<file path="src/rtl/mem_responder.sv">
// Byte-addressed memory responder with programmable wait states.
// Define MEM_ALIGN_CHECK_EN to flag misaligned word accesses via MemErr.
module mem_responder #(
  parameter int WAIT_CYCLES = 2,
  parameter int DEPTH_BYTES = 256
) (
  input  logic        Clk,
  input  logic        Reset,
  input  logic [31:0] Addr,
  input  logic [31:0] DataIn,
  input  logic        MemRd,
  input  logic        MemWr,
  input  logic        MemLength,
  input  logic        MemEnable,
  output logic [31:0] DataOut,
  output logic        MemRdy,
  output logic        MemErr,
  output logic        Busy
);

  localparam int AW = $clog2(DEPTH_BYTES);
  localparam logic [3:0] WLAST =
    (WAIT_CYCLES == 0) ? 4'd0 : 4'(WAIT_CYCLES - 1);

  typedef enum logic [1:0] {
    IDLE,
    WAIT,
    RESP
  } state_e;

  state_e state_q, state_d;
  logic [3:0] cnt_q, cnt_d;

  logic rd_q, wr_q;
  logic arm_q;
  logic acc_q;

  logic [AW-1:0] addr_q;
  logic [31:0]   wdata_q;
  logic          len_q;
  logic          dir_wr_q;

  logic rise_rd, rise_wr;
  logic accept;
  logic go_resp;
  logic misalign;

  logic [AW-1:0] b0, b1, b2, b3;
  logic [31:0]   rdata;

  logic [7:0] mem_q [DEPTH_BYTES];

  logic unused_addr;
  assign unused_addr = ^Addr[31:AW];

  assign rise_rd = MemRd & ~rd_q;
  assign rise_wr = MemWr & ~wr_q;

  // arm_q blocks a level that was already high when reset released.
  assign accept = arm_q & ~acc_q
                & (state_q == IDLE)
                & MemEnable
                & (rise_rd ^ rise_wr);

  always_ff @(posedge Clk or posedge Reset) begin
    if (Reset) begin
      rd_q  <= 1'b0;
      wr_q  <= 1'b0;
      arm_q <= 1'b0;
      acc_q <= 1'b0;
    end else begin
      rd_q  <= MemRd;
      wr_q  <= MemWr;
      arm_q <= 1'b1;
      acc_q <= accept;
    end
  end

  always_ff @(posedge Clk or posedge Reset) begin
    if (Reset) begin
      addr_q   <= '0;
      wdata_q  <= '0;
      len_q    <= 1'b0;
      dir_wr_q <= 1'b0;
    end else if (accept) begin
      addr_q   <= Addr[AW-1:0];
      wdata_q  <= DataIn;
      len_q    <= MemLength;
      dir_wr_q <= rise_wr;
    end
  end

  always_comb begin
    state_d = state_q;
    cnt_d   = cnt_q;
    go_resp = 1'b0;
    unique case (state_q)
      IDLE: begin
        if (acc_q) begin
          if (WAIT_CYCLES == 0) begin
            state_d = RESP;
            go_resp = 1'b1;
          end else begin
            state_d = WAIT;
            cnt_d   = 4'd0;
          end
        end
      end
      WAIT: begin
        if (cnt_q == WLAST) begin
          state_d = RESP;
          go_resp = 1'b1;
        end else begin
          cnt_d = cnt_q + 4'd1;
        end
      end
      RESP: begin
        state_d = IDLE;
      end
      default: begin
        state_d = IDLE;
      end
    endcase
  end

  always_ff @(posedge Clk or posedge Reset) begin
    if (Reset) begin
      state_q <= IDLE;
      cnt_q   <= 4'd0;
    end else begin
      state_q <= state_d;
      cnt_q   <= cnt_d;
    end
  end

`ifdef MEM_ALIGN_CHECK_EN
  assign misalign = len_q & (addr_q[1:0] != 2'b00);
`else
  assign misalign = 1'b0;
`endif

  assign b0 = {addr_q[AW-1:2], 2'b00};
  assign b1 = {addr_q[AW-1:2], 2'b01};
  assign b2 = {addr_q[AW-1:2], 2'b10};
  assign b3 = {addr_q[AW-1:2], 2'b11};

  assign rdata = len_q
    ? {mem_q[b3], mem_q[b2], mem_q[b1], mem_q[b0]}
    : {24'b0, mem_q[addr_q]};

  // Storage is deliberately not reset; contents survive Reset.
  always_ff @(posedge Clk) begin
    if (go_resp & dir_wr_q & ~misalign) begin
      if (len_q) begin
        mem_q[b0] <= wdata_q[7:0];
        mem_q[b1] <= wdata_q[15:8];
        mem_q[b2] <= wdata_q[23:16];
        mem_q[b3] <= wdata_q[31:24];
      end else begin
        mem_q[addr_q] <= wdata_q[7:0];
      end
    end
  end

  always_ff @(posedge Clk or posedge Reset) begin
    if (Reset) begin
      DataOut <= 32'd0;
    end else if (go_resp & ~dir_wr_q & ~misalign) begin
      DataOut <= rdata;
    end
  end

  assign MemRdy = (state_q == RESP);
  assign MemErr = MemRdy & misalign;
  assign Busy   = (state_q != IDLE);

endmodule

</file>
<file path="config.mk">
export PLATFORM = ihp-sg13g2
export DESIGN_NAME = mem_responder
export DESIGN_NICKNAME = d
export VERILOG_FILES = /design/src/rtl/mem_responder.sv
export SDC_FILE = /design/constraint.sdc
export NUM_CORES = 2
export LEC_CHECK = 0
export BUFFER_PORTS_ARGS = -buffer_cell sg13g2_buf_4
export CAP_MARGIN = 15
export CORE_ASPECT_RATIO = 0.75
export CORE_UTILIZATION = 50
export CTS_CLUSTER_SIZE = 6
export DETAILED_ROUTE_END_ITERATION = 7
export GPL_TIMING_DRIVEN = 0
export PLACE_DENSITY = 0.72
export REMOVE_ABC_BUFFERS = 1
export SYNTH_ARGS = -nofsm -noshare
export SYNTH_HDL_FRONTEND = slang
export SYNTH_SLANG_ARGS = --single-unit
</file>
<file path="constraint.sdc">
create_clock -name Clk -period 4.32 [get_ports Clk]
set_input_delay 0.648 -clock Clk [delete_from_list [all_inputs] [get_ports Clk]]
set_output_delay 0.648 -clock Clk [all_outputs]
set_load 0.01 [all_outputs]
</file>
Yosys cells after proc, flatten, opt, wreduce, memory -nomap -nowiden
Memories as Yosys holds them, arrays and structs flattened.
Index checks and enable logic that the tools add are counted.
{"block": "totals", "ramBits": 2048, "n_memories": 1, "word_cells": 56, "input_bits": 70, "ff_bits": 84}
{"memory": "mem_q", "words": 256, "width": 8, "read_ports": 5, "rd_clocked_by_memory_dff": 0, "wr": 4, "line_no": "51", "source": "logic [7:0] mem_q [DEPTH_BYTES];"}
{"block": "classes", "n_eq_ne": 6, "n_bitwise": 13, "mux": 18, "add_sub_neg": 1, "reduce_logical": 6}
{"operator": "$mux W32", "count": 1}
{"operator": "$mux W8", "count": 2}
{"operator": "$mux W1", "count": 9}
{"operator": "$and A1 B1 Y1", "count": 8}
{"operator": "$mux W4", "count": 2}
{"operator": "$pmux W4 S2", "count": 1}
{"operator": "$reduce_or A8 Y1", "count": 1}
{"operator": "$ne A2 B2 Y1 const B", "count": 3}
{"operator": "$add A4 B1 Y4 const B", "count": 1}
{"operator": "$eq A4 B1 Y1 const B", "count": 1}
{"operator": "$mux W2", "count": 2}
{"operator": "$not A1 Y1", "count": 4}
{"operator": "$pmux W2 S2", "count": 1}
{"operator": "$reduce_bool A2 Y1", "count": 2}
{"operator": "$reduce_and A3 Y1", "count": 1}
{"operator": "$eq A2 B1 Y1 const B", "count": 1}
{"operator": "$eq A2 B2 Y1 const B", "count": 1}
{"operator": "$logic_not A2 Y1", "count": 1}
{"operator": "$reduce_and A2 Y1", "count": 1}
{"operator": "$xor A1 B1 Y1", "count": 1}

Depth between registers and ports, before layout
{"block": "logic_depth", "ltp_word": 8, "depth_mapped": 15}

Worst setup path before layout
No wires, ideal clock.
{"block": "synth_timing", "path_kind": "reg-to-reg", "from": "register addr_q[2]", "to": "register DataOut[2]", "path_stages_with_launch": 12, "path_slack_ns": 2.677, "path_buffers": 5, "arrival_time_ns": 1.519, "setup_ns": 0.124, "period_less_slack_ns": 1.643, "path_cell_list": "dfrbpq_1 > buf_8 > buf_8 > buf_8 > buf_8 > buf_4 > mux4_1 > mux4_1 > a22oi_1 > nand3_1 > and2_1 > or4_1"}
{"block": "synth_between", "elab_chain_len": 2}
{"item": "start: declaration", "line_no": "38", "source": "logic [AW-1:0] addr_q;"}
{"item": "start signal: assignment", "line_no": "86", "source": "addr_q <= Addr[AW-1:0];"}
{"item": "$mem_v2 Z256 W8"}
{"item": "$mux W32", "line_no": "148", "source": "? {mem_q[b3], mem_q[b2], mem_q[b1], mem_q[b0]}"}
{"item": "end signal: assignment", "line_no": "169", "source": "DataOut <= rdata;"}
{"item": "end: declaration", "line_no": "15", "source": "output logic [31:0] DataOut,"}
Every way passes these cells.
A chain may end at the register's enable or synchronous reset.

Final worst setup path
{"block": "layout_timing", "from": "register addr_q[2]", "to": "register DataOut[1]"}
The elaborated chain is that of the path after synthesis.

==> reports/results.ini <==
[clock_network]
clkSlewWorstSetupHoldPaths_ns = 0.02
cts_buffer_depth = 4
cts_hold_buf = 0
clk_latency_ns = 0.45
cts_made_buffers = 429
cts.sinks = 2132
root_buffer = buf_16
htreeDepth = 6
cts_tree = built

[synth]
syn_area_per_cell_sq_um = 19.7
synth_area_sq_um = 212000
ys_top_cells_by_count = nand2_1 (2669), dfrbpq_1 (2132), a22oi_1 (1603)
ys.flop_type = dfrbpq_1
synth_cell_types = 38
ys_top_cells_by_area = dfrbpq_1 (49%), nand2_1 (9.1%), mux4_1 (8.8%)
yosysWarnings = 1
synth_area_leader_cell = dfrbpq_1
synth_seq_area_share_pct = 49.3
synth.most_common_cell = nand2_1
ys_ff_latch = 2132
synth_top_cell_area_share_pct = 49.3
netlist_instances = 10800

[timing]
finalHoldViolCount = 0
drv_fanout = 1
maxSlewHeadroom_pct = 45.1
grt_setup_unrepaired = no
final_max_slew_viol_count = 0
fin_skew_ns = 0.0245
min_period_over_period_pct = 100
setup_slack_ns = -0.0103
setup_viol = 1
min_period_ns = 4.33
fmax_ghz = 0.231
tightestPinTransition_ns = 1.38

[critical_path]
end_kind = flop
r2r_slack_ns = -0.01
startpoint_type = flop
arrival_ns = 4.65
cp.required_ns = 4.64
slowest_stage = a221oi_1
worst-path-buf-inv = 7
path_cells = buf_1 -> buf_1 -> buf_1 -> inv_2 -> buf_1 -> nor2_1 -> buf_1 -> buf_2 -> a21oi_1 -> a221oi_1 -> a22oi_1 -> and2_1 -> nor4_2 -> o21ai_1
critPathMaxStageDelay_ns = 0.45
cp_common_cell = buf_1
crit_fanout = 8
cpLargestDelayFamily = buffers and inverters
crit_type = reg -> reg

[global_route]
antenna_found_initial = 17
first_global_vias = 93900
grt_usage_pct = 16.8
grt_start_max_net_pins = 9
overflow = 0
grt_pass1_wl_um = 881000

[pwr]
p_int_mw = 54.6
power.density_nw_per_um2 = 326
sequentialPowerShare_pct = 41.6
power_mw = 77.7
sw_frac_of_total_pct = 29.7
peakVddDrop_mv = 21.4
combPwrFrac_pct = 29.4
leakage_nw = 13000
clkPwrFrac_pct = 28.9
p_sw_mw = 23.1

[floorplanning]
coreArea_sq_um = 420000
num_io_pins = 105
row_count = 148
die_area_sq_um = 471000
initial_core_util_pct = 50.4
die_h_um = 599
dieWidth_um = 787
n_tap_cell = 0

[drt]
route.vias.total = 97700
drt-total-wl_um = 643000
post_drt_wl_per_cell_um = 47.8
drtPass1Iterations = 6
drc = 0
first_iter_violations = 10400
ant_nets = 0
vias_per_cell = 7.25

[place]
gp_congestion = 0.492
post-place-ws_ns = -0.929
io_buffers = 79
place_hpwl_um = 498000
placed_area_sq_um = 217000

[status]
status = finished with violations
violations = fanout limit, setup timing

[layout]
nFillCells = 21100
area_growth_pct = 12.4
fin_area_sq_um = 238000
fin_nets = 13500
layout-drive-gt1-share_pct = 10.7

[flow_run]
maxCapViolCount = 0

[hold_path]
hold_path.class = reg -> reg

## final timing paths
check,startpoint,endpoint,depth (start not counted)
hold / removal,mem_q[222][6],mem_q[222][6],2
min in group asynchronous,Reset,addr_q[1],3
setup / recovery,addr_q[2],DataOut[1],14
setup reg to reg,addr_q[2],DataOut[1],14
hold reg to reg,mem_q[222][6],mem_q[222][6],2
max in group asynchronous,Reset,DataOut[11],7
## power groups by stage
stage,clock network (mW),registers (mW),logic [mW]
floorplan,0,33.8,13.3
global placement,0,35.9,15.1
detailed placement,0,32.5,22.0
CTS,22.2,32.3,22.1
global route,23.0,32.5,23.4
finish,22.5,32.3,22.9
## registers in the layout, summed over array words and instances (netlist names)
name	count
state_q	2
addr_q	8
len_q	1
wdata_q	32
DataOut	32
dir_wr_q	1
rd_q	1
acc_q	1
wr_q	1
arm_q	1
cnt_q	4
mem_q	2048
## cells by family (layout without fill, tap and decap cells)
| group | count (synthesis) | in the layout | synth area share [%] |
|---|---|---|---|
| and+or+nand+nor | 4113 | 4113 | 15.9 |
| DFF | 2132 | 2132 | 49.3 |
| AOI/OAI and AO/OA | 1881 | 1881 | 9.54 |
| buffers and inverters | 1449 | 2083 | 10.4 |
| muxes | 1201 | 1201 | 14.9 |
| other | 2 | 2060 | 0.00685 |
| xor gates and xnor gates | 1 | 1 | 0.00685 |
## worst reg2reg max path, stage by stage (launching register included)
cell	delay, ns
dfrbpq_1	0.25
buf_1	0.30
buf_1	0.24
buf_1	0.37
inv_2	0.24
buf_1	0.41
nor2_1	0.34
buf_1	0.36
buf_2	0.32
a21oi_1	0.19
a221oi_1	0.45
a22oi_1	0.22
and2_1	0.13
nor4_2	0.30
o21ai_1	0.11
## placed cells by master (no fill, tap or decap), types with 57 or more instances in the layout
cell type,n
nand2_1,2666
dfrbpq_1,2131
tiehi,2049
a22oi_1,1603
buf_1,1482
mux2_1,712
nand2_2,547
mux4_1,489
buf_16,457
nor2_1,318
nor2_2,290
o21ai_1,158
nand2b_1,114
buf_4,83
a21oi_1,57
## routing by layer
metal	routed length [um]	share of wire, %	up-vias	GRT usage (%)
Metal5	21500	3.3	-	1.60
Metal1	-	-	43200	-
Metal2	253000	39	46400	34.8
Metal4	78300	12	745	3.47
Metal3	291000	45	7256	28.0
## repair_timing
| item | 4_1_cts | 5_1_grt |
|---|---|---|
| setup buffers | 2 | 0 |
| pin swaps | 1 | 1 |
| endpoints found under the setup margin | 1461 | 246 |
| gates resized for setup | 43 | 15 |
| hold endpoints to repair | 0 | 0 |
## through the flow
stage / instances / setup TNS, ns / util, % / hold slack (ns)
finish: 13500 / -0.0103 / 56.7 / 0.280
global route: 13500 / 0 / 56.6 / 0.180
CTS: 13500 / 0 / 56.6 / 0.178
detailed placement: 13000 / -370.85 / 51.7 / 0.276
global placement: 11500 / - / 49.0 / 0.274
floorplan: 11400 / - / - / 0.264
## final cells by class
cell class / instances / area (sq um) / area share, %
multi-input cells: 7196 / 85600 / 35.9
clock buffers: 457 / 20700 / 8.71
tie cells: 2050 / 14900 / 6.25
repair buffers: 1595 / 12200 / 5.14
inverters: 30 / 176 / 0.0739
flip-flops and latches: 2132 / 104000 / 43.9
diodes: 10 / 54.4 / 0.0229
clock inverters: 1 / 10.9 / 0.00457
No activity file was read; power rests on OpenSTA's default activity.
